**src/rtl/iter_mult_unit.sv**
```systemverilog
// iter_mult_unit: multi-cycle shift-add multiplier for MULT/MULTU.
// One partial product per cycle on operand magnitudes, with the sign fixed up in one extra
// cycle. Returns a 2*WIDTH-bit product as HI/LO with a one-cycle mult_done pulse.
// Optional build macro MULT_EARLY_TERM_EN: leave CALC as soon as the remaining multiplier
// bits are all zero (results unchanged, latency data-dependent).
module iter_mult_unit #(
  parameter int unsigned WIDTH = 32
) (
  input  logic             clk,
  input  logic             reset,
  input  logic             mult_valid,
  input  logic             mult_signed,
  input  logic [WIDTH-1:0] mult_op1,
  input  logic [WIDTH-1:0] mult_op2,
  output logic             mult_ready,
  output logic             mult_done,
  output logic [WIDTH-1:0] product_hi,
  output logic [WIDTH-1:0] product_lo
);

  // Iteration counter width is derived from WIDTH and never overridden.
  localparam int unsigned CNT_W = $clog2(WIDTH) + 1;
  localparam int unsigned PW    = 2 * WIDTH;

  localparam logic [1:0] StIdle = 2'd0;
  localparam logic [1:0] StCalc = 2'd1;
  localparam logic [1:0] StSign = 2'd2;
  localparam logic [1:0] StDone = 2'd3;

  localparam logic [CNT_W-1:0] CntInit = CNT_W'(WIDTH);
  localparam logic [CNT_W-1:0] CntOne  = CNT_W'(1);

  if (WIDTH < 8 || WIDTH > 64) begin : g_bad_width
    $error("iter_mult_unit: WIDTH must be within 8..64");
  end

  // State
  logic [1:0]       r_state;
  logic [CNT_W-1:0] r_cnt;
  logic [PW-1:0]    r_mcand;   // |op1| pre-shifted by the current iteration index
  logic [WIDTH-1:0] r_mplier;  // |op2|, consumed LSB first
  logic [PW-1:0]    r_acc;
  logic             r_neg;
  logic             r_done;
  logic [WIDTH-1:0] r_hi;
  logic [WIDTH-1:0] r_lo;

  // Next-state values
  logic [1:0]       w_state_next;
  logic [CNT_W-1:0] w_cnt_next;
  logic [PW-1:0]    w_mcand_next;
  logic [WIDTH-1:0] w_mplier_next;
  logic [PW-1:0]    w_acc_next;
  logic             w_neg_next;
  logic             w_done_next;
  logic [WIDTH-1:0] w_hi_next;
  logic [WIDTH-1:0] w_lo_next;

  // Datapath helpers
  logic [WIDTH-1:0] w_op1_mag;
  logic [WIDTH-1:0] w_op2_mag;
  logic             w_neg_in;
  logic [PW-1:0]    w_addend;
  logic [PW-1:0]    w_acc_sum;
  logic [WIDTH-1:0] w_mplier_shr;
  logic [CNT_W-1:0] w_cnt_dec;
  logic             w_calc_last;

  // Operand magnitudes; -(-2^(W-1)) wraps to 2^(W-1), which is the correct unsigned magnitude.
  always_comb begin
    w_op1_mag = (mult_signed && mult_op1[WIDTH-1]) ? -mult_op1 : mult_op1;
    w_op2_mag = (mult_signed && mult_op2[WIDTH-1]) ? -mult_op2 : mult_op2;
    w_neg_in  = mult_signed & (mult_op1[WIDTH-1] ^ mult_op2[WIDTH-1]);
  end

  // One shift-add step: the 2W-bit accumulator cannot overflow with W-bit magnitudes.
  always_comb begin
    w_addend     = r_mplier[0] ? r_mcand : '0;
    w_acc_sum    = r_acc + w_addend;
    w_mplier_shr = r_mplier >> 1;
    w_cnt_dec    = r_cnt - CntOne;
  end

`ifdef MULT_EARLY_TERM_EN
  // Stop once no set multiplier bits remain; the counter still bounds the loop.
  assign w_calc_last = (w_cnt_dec == '0) || (w_mplier_shr == '0);
`else
  assign w_calc_last = (w_cnt_dec == '0);
`endif

  // FSM and datapath next-state selection
  always_comb begin
    w_state_next  = r_state;
    w_cnt_next    = r_cnt;
    w_mcand_next  = r_mcand;
    w_mplier_next = r_mplier;
    w_acc_next    = r_acc;
    w_neg_next    = r_neg;
    w_done_next   = 1'b0;
    w_hi_next     = r_hi;
    w_lo_next     = r_lo;

    case (r_state)
      StIdle: begin
        if (mult_valid) begin
          w_mcand_next  = {{WIDTH{1'b0}}, w_op1_mag};
          w_mplier_next = w_op2_mag;
          w_neg_next    = w_neg_in;
          w_acc_next    = '0;
          w_cnt_next    = CntInit;
          w_state_next  = StCalc;
        end
      end
      StCalc: begin
        w_acc_next    = w_acc_sum;
        w_mcand_next  = r_mcand << 1;
        w_mplier_next = w_mplier_shr;
        w_cnt_next    = w_cnt_dec;
        if (w_calc_last) begin
          w_state_next = StSign;
        end
      end
      StSign: begin
        // Zero negates to zero, so a zero operand needs no special case.
        if (r_neg) begin
          w_acc_next = -r_acc;
        end
        w_state_next = StDone;
      end
      StDone: begin
        // Results register on leaving DONE so HI/LO and the pulse appear together.
        w_hi_next    = r_acc[PW-1:WIDTH];
        w_lo_next    = r_acc[WIDTH-1:0];
        w_done_next  = 1'b1;
        w_state_next = StIdle;
      end
      default: begin
        w_state_next = StIdle;
      end
    endcase
  end

  // State registers with asynchronous active-high reset
  always_ff @(posedge clk or posedge reset) begin
    if (reset) begin
      r_state  <= StIdle;
      r_cnt    <= '0;
      r_mcand  <= '0;
      r_mplier <= '0;
      r_acc    <= '0;
      r_neg    <= 1'b0;
      r_done   <= 1'b0;
      r_hi     <= '0;
      r_lo     <= '0;
    end else begin
      r_state  <= w_state_next;
      r_cnt    <= w_cnt_next;
      r_mcand  <= w_mcand_next;
      r_mplier <= w_mplier_next;
      r_acc    <= w_acc_next;
      r_neg    <= w_neg_next;
      r_done   <= w_done_next;
      r_hi     <= w_hi_next;
      r_lo     <= w_lo_next;
    end
  end

  // Outputs
  always_comb begin
    mult_ready = (r_state == StIdle);
    mult_done  = r_done;
    product_hi = r_hi;
    product_lo = r_lo;
  end

endmodule

```
**config.mk**
```make
export PLATFORM = asap7
export DESIGN_NAME = iter_mult_unit
export DESIGN_NICKNAME = d
export VERILOG_FILES = /design/src/rtl/iter_mult_unit.sv
export SDC_FILE = /design/constraint.sdc
export NUM_CORES = 1
export LEC_CHECK = 0
export BUFFER_PORTS_ARGS = -buffer_cell BUFx4_ASAP7_75t_R
export CAP_MARGIN = 25
export CORE_ASPECT_RATIO = 1.5
export CORE_UTILIZATION = 35
export CORNER = TC
export DETAILED_ROUTE_END_ITERATION = 16
export PLACE_DENSITY = 0.65
export SLEW_MARGIN = 40
export SYNTH_ARGS = -nofsm -noshare
export SYNTH_HDL_FRONTEND = slang
export SYNTH_SLANG_ARGS = --single-unit
```
**constraint.sdc**
```tcl
# times in ps, capacitances in fF
create_clock -name clk -period 1020 [get_ports clk]
set_input_delay 204 -clock clk [delete_from_list [all_inputs] [get_ports clk]]
set_output_delay 204 -clock clk [all_outputs]
set_load 2 [all_outputs]
```
==> results of run 1 <==
[power by group through the flow]
stage / Clock (uW) / Combinational, uW / Sequential, uW
4_1_cts: 218 / 1330 / 665
2_1_floorplan: 0 / 1300 / 501
3_5_place_dp: 0 / 1330 / 671
3_3_place_gp: 0 / 1300 / 675
5_1_grt: 226 / 1390 / 678
6_report: 215 / 1340 / 666
[worst reg2reg max path, stage by stage, from the launching register on]
cell	delay [ps]
DFFASRHQNx1	96
BUFx6f	45
BUFx24	96
NOR2x1	43
XNOR2x2	41
AO32x1	42
AO22x1	45
NAND2x1	21
NAND2x1	18
AO21x1	30
AO221x1	31
AO21x1	28
XOR2x2	36
AO221x1	27
[Yosys cell counts, drive strengths merged, types with 3 or more instances]
library cell,n,area (sq um)
XOR2,85,13.6
AO31,8,1.87
OR5,5,0.583
MAJ,56,7.35
OA33,3,0.437
NOR2,108,9.45
NOR3,3,0.481
DFFASRHQN,234,88.7
NAND2,157,13.7
OA31,3,0.656
NAND3,5,0.802
OAI22,65,9.48
INV,205,8.97
OA211,24,2.80
OR4,20,2.04
AO22,34,4.46
XNOR2,142,22.8
AND5,14,1.63
OR2,63,5.51
AOI211,9,1.57
AND4,30,3.06
AOI21,36,4.20
AND3,92,8.05
AO21,231,20.2
AO221,30,4.37
OR3,55,4.81
BUF,210,15.4
OAI21,74,8.63
OA21,160,16.3
AND2,147,12.9
AO32,93,10.8
OA22,6,0.875
[final cells by class]
class / instances / area (sq um)
fill: 4340 / 537
clock buffer: 18 / 4.86
timing repair buffer: 175 / 21.0
multi-input combinational: 1767 / 195
sequential: 234 / 88.7
inverter: 205 / 9.01
tap: 268 / 7.81
tie: 234 / 10.2
clock inverter: 8 / 0.904
[layer usage]
layer  global-route usage [%]  up-vias  wire [microns]
M1                          -     8606               -
M2                       19.1    13191            2690
M3                       22.0     1251            4490
M4                       1.18      142             576
M5                       1.78        0             199
M6                          0        0               0
M7                          0        -               0
[flip-flops by register name, summed over array words and instances, names as in the netlist]
| register | count |
|---|---|
| product_hi | 32 |
| product_lo | 32 |
| r_mcand | 64 |
| mult_done | 1 |
| r_cnt | 6 |
| r_state | 2 |
| r_neg | 1 |
| r_mplier | 32 |
| r_acc | 64 |
[placed cells by master (no fill, tap or decap), types with 30 or more instances in the layout]
cell / n
INVx1: 204
OR3x1: 55
MAJx2: 56
OAI22x1: 65
NAND2x1: 157
AND2x2: 147
OAI21x1: 74
TIEHIx1: 234
AND3x1: 92
AO22x1: 34
BUFx4: 133
AOI21x1: 36
AO21x1: 231
XOR2x2: 85
NOR2x1: 108
OA21x2: 160
AO32x1: 93
XNOR2x2: 140
DFFASRHQNx1: 234
OR2x2: 63
AND4x1: 30
AO221x1: 30
[kinds of logic (layout without fill, tap and decap cells)]
kind of cell	after synthesis	count (layout)	share of synthesized area (%)
AOI/OAI and AO/OA	784	784	28.6
xor gates and xnor gates	227	227	11.8
adders and majority gates	57	57	2.45
buffers and inverters	415	406	7.90
DFF	234	234	28.8
other	1	234	0.0142
and+or+nand+nor	699	699	20.4
[per-stage QoR]
stage / cell area, sq um / instances / utilization (%)
after floorplan: 319 / 2650 / -
after global placement: 327 / 2861 / 37.3
after detailed placement: 329 / 2875 / 37.6
after CTS: 335 / 2901 / 38.3
after global routing: 338 / 2909 / 38.6
final: 338 / 2909 / 38.6
[path summary, 6_finish.rpt]
path,startpoint,to,slack [ps]
setup / recovery,r_mplier[0],r_acc[56],400
hold / removal,r_mplier[12],r_mplier[12],57
setup reg to reg,r_mplier[0],r_acc[56],400
hold reg to reg,r_mplier[12],r_mplier[12],57
max in group asynchronous,reset,r_mcand[39],709
min in group asynchronous,reset,mult_done,139
==> impl_metrics.py, run 1 <==
metrics = {
    "sta": {
        "slew_headroom_pct": 38.1,
        "finalSetupTns_ps": 0,
        "period_needed_ps": 620,
        "hold_viol": 0,
        "tightest_slew_ps": 198,
        "drv_slew": 0,
        "finalCritPeriodShare_pct": 60.8,
        "hold_ws_ps": 56.7,
        "skew_ps": 10.1,
        "rsz0062_at_grt": "false",
        "setup_viol": 0,
        "setup_slack_ps": 400,
        "max_freq_ghz": 1.61,
    },
    "layout": {
        "layout.nets": 2701,
        "drive_above_1_share_pct": 34.2,
        "area_growth_pct": 9.55,
        "diodes": 0,
    },
    "setup_path": {
        "setup.worst_path.end_class": "flip-flop",
        "start_kind": "flip-flop",
        "path_max_fanout": 48,
        "max_stage_delay_ps": 96,
        "arrival_ps": 688,
        "crit_cells": 13,
        "critical-path-top-delay-family": "compound AO/OA/AOI/OAI gates",
        "crit_buf_inv": 2,
        "crit_slowest_cell": "DFFASRHQNx1",
        "crit_chain": "BUFx6f, BUFx24, NOR2x1, XNOR2x2, AO32x1, AO22x1, NAND2x1, NAND2x1, AO21x1, AO221x1, AO21x1, XOR2x2, AO221x1",
        "crit_required_ps": 1088,
        "crit_type": "flip-flop to flip-flop",
        "reg2reg_depth": 13,
    },
    "detailed_routing": {
        "antenna_left": 0,
        "drcViolationCount": 0,
        "initialDrtViolationCount": 552,
        "drt-vias-per-instance": 7.97,
        "first_pass_iters": 4,
        "dr_total_vias": 23190,
        "wl_per_cell_microns": 2.74,
        "routed_wl_mm": 7.96,
    },
    "clocking": {
        "cts_setup_buffers": 0,
        "htreeDepth": 1,
        "cts.sinks": 234,
        "cts_buffers": 15,
        "clkTransAtPathRegs_ps": 17,
        "cts_tree": "built",
        "clockRootBuffer": "BUFx8",
        "cts_buffer_depth": 3,
        "cts.repair.resized": 0,
        "hold_buffers": 0,
        "clk_latency_ps": 91,
    },
    "synth": {
        "synth-seq-cells": 234,
        "ys_seq_area_share_pct": 28.8,
        "synth_warnings": 1,
        "syn_area_per_cell_sq_um": 0.128,
        "synthCells": 2417,
        "syn_area_sq_um": 308,
        "synthDistinctLibCells": 42,
        "ys.flop_type": "DFFASRHQNx1",
        "synthArstFlopShare_pct": 100,
    },
    "die": {
        "dieArea_sq_um": 1010,
        "initial_core_util_pct": 35.2,
        "pin_count": 134,
        "coreArea_sq_um": 875,
        "die_y_microns": 38.4,
        "rows": 134,
        "die_w_microns": 26.2,
    },
    "global_routing": {
        "gr-usage-all-layers_pct": 9.22,
        "grt_max_degree": 75,
        "grt_overflow_total": 0,
        "grt_pass1_wl_mm": 11.9,
        "grt_pass1_vias": 20781,
    },
    "placement": {
        "dp_slack_ps": 339,
        "gp_congestion": 0.585,
        "place_hpwl_mm": 6.00,
        "io_buffers": 133,
    },
    "power": {
        "peakVddDrop_uv": 1600,
        "share_seq_of_total_power_pct": 30.0,
        "powerDensity_nw_per_um2": 6580,
        "p_clk_share_pct": 9.7,
        "switching_share_pct": 43.5,
        "combPwrFrac_pct": 60.4,
        "power.switching_uw": 966,
        "power.total_uw": 2220,
        "power_leakage_uw": 0.263,
        "p_int_uw": 1260,
    },
    "run_status": {
        "status": "finished clean",
    },
    "min_path": {
        "hold_depth": 1,
        "hold_class": "flip-flop to flip-flop",
    },
    "flow_run": {
        "drv_cap": 0,
    },
}
(Power assumes the default switching activity.)
==> inputs of run 2 (changes only) <==
--- a/config.mk
+++ b/config.mk
@@ -11,7 +11,7 @@
 export CORE_UTILIZATION = 35
 export CORNER = TC
 export DETAILED_ROUTE_END_ITERATION = 16
-export PLACE_DENSITY = 0.65
+export PLACE_DENSITY = 0.67
 export SLEW_MARGIN = 40
 export SYNTH_ARGS = -nofsm -noshare
 export SYNTH_HDL_FRONTEND = slang
==> constraint.sdc (replaced) <==
# times in ps, capacitances in fF
create_clock -name clk -period 510 [get_ports clk]
set_input_delay 102 -clock clk [delete_from_list [all_inputs] [get_ports clk]]
set_output_delay 102 -clock clk [all_outputs]
set_load 2 [all_outputs]
==> run 2 against run 1 <==
Effect of this change:
- power up 110%
- register-to-register slack lost 400 ps
- core utilization up 1.5 points
- sequential share of layout area shrank 0.96 points
- sequential power rose by 68%
- critical path depth up 1
- final area is 3.8% higher
- global-route usage increased by 0.13 points
- critical endpoint is now r_acc[60]
- largest cell class unchanged
==> impl_metrics.py, run 2 (synthesized netlist as in run 1, its figures left out) <==
metrics = {
    "power": {
        "powerDensity_nw_per_um2": 13300,
        "peakVddDrop_uv": 3430,
        "power_leakage_uw": 0.282,
    },
    "layout": {
        "area_growth_pct": 13.7,
        "fillers": 4376,
        "final_cell_mix": "DFFASRHQNx1 (234), TIEHIx1 (234), AO21x1 (227), INVx1 (204), BUFx3 (182)",
        "seq_area_sq_um": 88.7,
        "stdcell_count": 3069,
        "layout.nets": 2861,
        "diodes": 0,
        "largestRegisters": "r_acc: 64 flops, r_mcand: 64 flops",
        "multi_input_area_sq_um": 196,
        "drive_above_1_share_pct": 38.5,
    },
    "sta": {
        "drv_slew": 0,
        "hold_viol": 0,
        "tightest_slew_ps": 178,
        "finalCritPeriodShare_pct": 99.3,
        "setup_viol": 0,
        "max_freq_ghz": 1.97,
        "slew_headroom_pct": 44.5,
        "finalSetupTns_ps": 0,
        "skew_ps": 11.4,
        "rsz0062_at_grt": "true",
        "period_needed_ps": 507,
    },
    "clocking": {
        "cts_buffers": 15,
        "clockRootBuffer": "BUFx8",
        "htreeDepth": 1,
        "cts_buffer_depth": 3,
        "clk_latency_ps": 90,
        "cts_tree": "built",
        "cts.sinks": 234,
        "clkTransAtPathRegs_ps": 18,
    },
    "min_path": {
        "hold_class": "primary input to async pin",
    },
    "detailed_routing": {
        "routed_wl_mm": 8.05,
        "first_pass_iters": 4,
        "drt-vias-per-instance": 7.80,
        "antenna_left": 0,
        "wl_per_cell_microns": 2.62,
        "dr_total_vias": 23932,
        "drcViolationCount": 0,
        "initialDrtViolationCount": 506,
    },
    "global_routing": {
        "grt_pass1_vias": 21693,
        "grt_pass1_wl_mm": 12.1,
        "gr-usage-all-layers_pct": 9.35,
        "grt_overflow_total": 0,
        "grt_max_degree": 68,
    },
    "die": {
        "die_y_microns": 38.4,
        "coreArea_sq_um": 875,
        "dieArea_sq_um": 1010,
        "initial_core_util_pct": 35.2,
        "rows": 134,
        "pin_count": 134,
        "die_w_microns": 26.2,
    },
    "setup_path": {
        "critical-path-top-delay-family": "compound AO/OA/AOI/OAI gates",
        "rr_endpoint": "r_acc[60]",
        "start_kind": "flip-flop",
        "crit_slowest_cell": "DFFASRHQNx1",
        "crit_buf_inv": 3,
        "crit_type": "flip-flop to flip-flop",
        "reg2reg_depth": 14,
        "path_max_fanout": 13,
        "setup.worst_path.end_class": "flip-flop",
        "arrival_ps": 573,
        "worstReg2RegStart": "r_mplier[0]",
        "crit_chain": "BUFx6f, BUFx6f, BUFx3, NOR2x1, XNOR2x2, AO32x2, AND2x2, AND3x1, OA211x2, AO211x2, AO221x1, XNOR2x2, AO32x1, AO22x1",
        "crit_required_ps": 576,
        "reg2reg_setup_slack_ps": 3,
        "crit_start": "r_mplier[0]",
        "max_stage_delay_ps": 66,
    },
    "run_status": {
        "status": "finished clean",
    },
    "flow_run": {
        "drv_cap": 0,
    },
    "placement": {
        "place_hpwl_mm": 6.29,
        "gp_congestion": 0.589,
        "dp.cells": 3039,
        "io_buffers": 133,
    },
}
## run 2: how the worst max path moves through the flow
stage / end / slack, ps / cells past startpoint
after global placement: r_mplier[30] / -28 / 12
final: r_acc[60] / 3 / 14
after global routing: r_acc[60] / -3 / 14
after detailed placement: r_mplier[30] / -28 / 12
after floorplan: r_acc[48] / -82 / 20
after CTS: r_acc[62] / 0.3 / 14
## run 2: per-layer routing
metal / routed length, microns / vias up / global-route usage, % / share of wire (%)
M7: 0 / - / 0 / 0
M6: 0 / 2 / 0 / 0
M4: 534 / 138 / 1.23 / 6.6
M2: 2670 / 13624 / 18.7 / 33
M1: - / 8925 / - / -
M3: 4650 / 1241 / 22.8 / 58
M5: 202 / 2 / 1.81 / 2.5
## run 2: area by class of cell
class,instances,share of cell area (%)
Timing Repair Buffer,335,9.42
Multi-Input combinational cell,1767,55.8
Tap cell,268,2.23
Tie cell,234,2.92
Inverter,205,2.58
Sequential cell,234,25.3
Clock buffer,19,1.43
Clock inverter,7,0.291
## run 2: through the flow
stage | cell area (sq um) | total power, uW | setup slack (ps) | util (%) | hold slack, ps
after floorplan | 320 | 3630 | -82.4 | - | 54.4
after global placement | 343 | 4170 | -28.1 | 39.2 | 56.2
after detailed placement | 343 | 4180 | -28.4 | 39.2 | 56.6
after CTS | 349 | 4620 | 0.326 | 39.9 | 27.5
after global routing | 351 | 4800 | -3.32 | 40.1 | 28.5
final | 351 | 4650 | 3.43 | 40.1 | 34.2
## run 2: power by group
group	switching (uW)	internal, uW
clock	216	217
combinational	1510	1580
sequential	256	867
total	1980	2660
## run 2: what timing repair did
item | 4_1_cts | 5_1_grt
hold buffers | 0 | 0
setup buffers | 1 | 2
pin swaps | 0 | 9
gates resized for setup | 1 | 20
endpoints found under the setup margin | 2 | 9
## run 2: worst register-to-register path, stage delays in order (launching register included)
cell         delay, ps
DFFASRHQNx1         66
BUFx6f              28
BUFx6f              28
BUFx3               31
NOR2x1              14
XNOR2x2             40
AO32x2              45
AND2x2              32
AND3x1              18
OA211x2             31
AO211x2             31
AO221x1             39
XNOR2x2             32
AO32x1              23
AO22x1              24
==> inputs of run 3 (changes only) <==
--- a/config.mk
+++ b/config.mk
@@ -7,7 +7,6 @@
 export LEC_CHECK = 0
 export BUFFER_PORTS_ARGS = -buffer_cell BUFx4_ASAP7_75t_R
 export CAP_MARGIN = 25
-export CORE_ASPECT_RATIO = 1.5
 export CORE_UTILIZATION = 35
 export CORNER = TC
 export DETAILED_ROUTE_END_ITERATION = 16
==> run 3 against run 2 <==
Effect of this change:
- the run now ends with setup timing unresolved
- power fell by 0.46%
- non-clock buffer count fell by 25
- wire length fell by 4.2%
- via count barely moved
- largest power group unchanged
==> impl_metrics.py, run 3 (synthesized netlist as in run 1, its figures left out) <==
metrics = {
    "layout": {
        "area_growth_pct": 13.4,
        "largestRegisters": "r_acc: 64 flops, r_mcand: 64 flops",
        "layout.nets": 2838,
        "fin_area_sq_um": 350,
        "diodes": 0,
        "drive_above_1_share_pct": 37.9,
        "final_cell_mix": "DFFASRHQNx1 (234), TIEHIx1 (234), AO21x1 (227), INVx1 (204), OA21x2 (160)",
    },
    "placement": {
        "postPlaceCellArea_sq_um": 341,
        "gp_congestion": 0.599,
        "io_buffers": 133,
        "dp_slack_ps": -34.5,
        "place_hpwl_mm": 5.96,
    },
    "setup_path": {
        "crit_required_ps": 588,
        "path_max_fanout": 30,
        "worstReg2RegStart": "r_mplier[0]",
        "crit_type": "flip-flop to flip-flop",
        "setup.worst_path.end_class": "flip-flop",
        "start_kind": "flip-flop",
        "crit_start": "r_mplier[0]",
        "reg2reg_setup_slack_ps": -5,
        "arrival_ps": 593,
    },
    "sta": {
        "skew_ps": 11.1,
        "drv_slew": 0,
        "rsz0062_at_grt": "true",
        "slew_headroom_pct": 54.3,
        "tightest_slew_ps": 146,
        "setup_viol": 6,
        "finalCritPeriodShare_pct": 101,
        "hold_viol": 0,
        "setup_slack_ps": -4.89,
        "period_needed_ps": 515,
        "max_freq_ghz": 1.94,
    },
    "run_status": {
        "status": "finished, violations left",
        "violations": "setup timing",
    },
    "clocking": {
        "cts.sinks": 234,
        "cts_buffer_depth": 3,
        "clkTransAtPathRegs_ps": 16,
        "clockRootBuffer": "BUFx8",
        "clk_latency_ps": 93,
        "cts_buffers": 17,
        "htreeDepth": 1,
        "hold_buffers": 0,
        "cts_tree": "built",
    },
    "die": {
        "pin_count": 134,
        "coreArea_sq_um": 872,
        "initial_core_util_pct": 35.4,
        "die_w_microns": 31.7,
        "rows": 109,
        "dieArea_sq_um": 1000,
        "die_y_microns": 31.7,
    },
    "global_routing": {
        "grt_pass1_vias": 20739,
        "gr-usage-all-layers_pct": 8.96,
        "grt_overflow_total": 0,
        "grt_pass1_wl_mm": 11.6,
        "grt_max_degree": 68,
    },
    "flow_run": {
        "drv_cap": 0,
    },
    "power": {
        "powerDensity_nw_per_um2": 13200,
        "peakVddDrop_uv": 5310,
        "power_leakage_uw": 0.280,
    },
    "detailed_routing": {
        "drcViolationCount": 0,
        "antenna_left": 0,
        "wl_per_cell_microns": 2.53,
        "drt-vias-per-instance": 7.85,
        "initialDrtViolationCount": 567,
        "routed_wl_mm": 7.71,
        "dr_total_vias": 23953,
        "first_pass_iters": 4,
    },
    "min_path": {
        "hold_class": "primary input to async pin",
    },
}
==> run 3: path summary, 6_finish.rpt <==
check                            endpoint  cells after the start
max reg2reg                     r_acc[61]                     14
min                        product_hi[27]                      2
max in group asynchronous    r_mplier[28]                      4
max                             r_acc[61]                     14
min reg2reg                  r_mplier[23]                      1
min in group clk              r_mcand[27]                      3
==> run 3: layer usage <==
metal | wire (microns) | global-route usage, % | part of all wire [%] | vias up
M7 | 0 | 0 | 0 | -
M6 | 0 | 0 | 0 | 2
M5 | 196 | 1.46 | 2.5 | 2
M4 | 796 | 2.07 | 10 | 150
M3 | 3770 | 18.4 | 49 | 1459
M2 | 2950 | 21.6 | 38 | 13459
M1 | - | - | - | 8881
==> run 3: timing repair <==
action | 4_1_cts | 5_1_grt
pin swaps | 3 | 8
endpoints found under the setup margin | 12 | 20
gates resized for setup | 2 | 13
setup buffers | 1 | 4
==> run 3: power by group <==
part	internal, uW	total (uW)	switching, uW
clock network	239	467	228
logic	1560	3030	1470
registers	868	1130	261
total	2660	4630	1960
==> run 3: through the flow <==
stage	util, %	total power (uW)	instances	setup TNS, ps	hold slack [ps]
2_1_floorplan	-	3630	2650	-1140	54.4
3_3_place_gp	39.1	4120	3017	-300	56.2
3_5_place_dp	39.1	4130	3017	-330	56.3
4_1_cts	39.9	4600	3048	0	36.7
5_1_grt	40.1	4790	3053	-54.7	18.3
6_report	40.1	4630	3053	-10.1	24.5
==> run 3: area by class of cell <==
class	count	area, sq um
Fill cell	4440	523
Sequential cell	234	88.7
Timing Repair Buffer	310	31.2
Tap cell	273	7.96
Inverter	205	9.04
Multi-Input combinational cell	1767	196
Tie cell	234	10.2
Clock buffer	19	5.42
Clock inverter	11	1.55
==> run 3: critical path: stages (launching register included) <==
cell         delay [ps]
DFFASRHQNx1          65
BUFx6f               28
BUFx6f               27
BUFx12f              30
NOR2x1               27
XNOR2x2              41
AO32x1               41
NAND2x1              23
OR3x1                23
OAI21x1              11
AO21x1               35
AND3x1               27
OR4x1                38
OA21x2               18
OA211x2              34
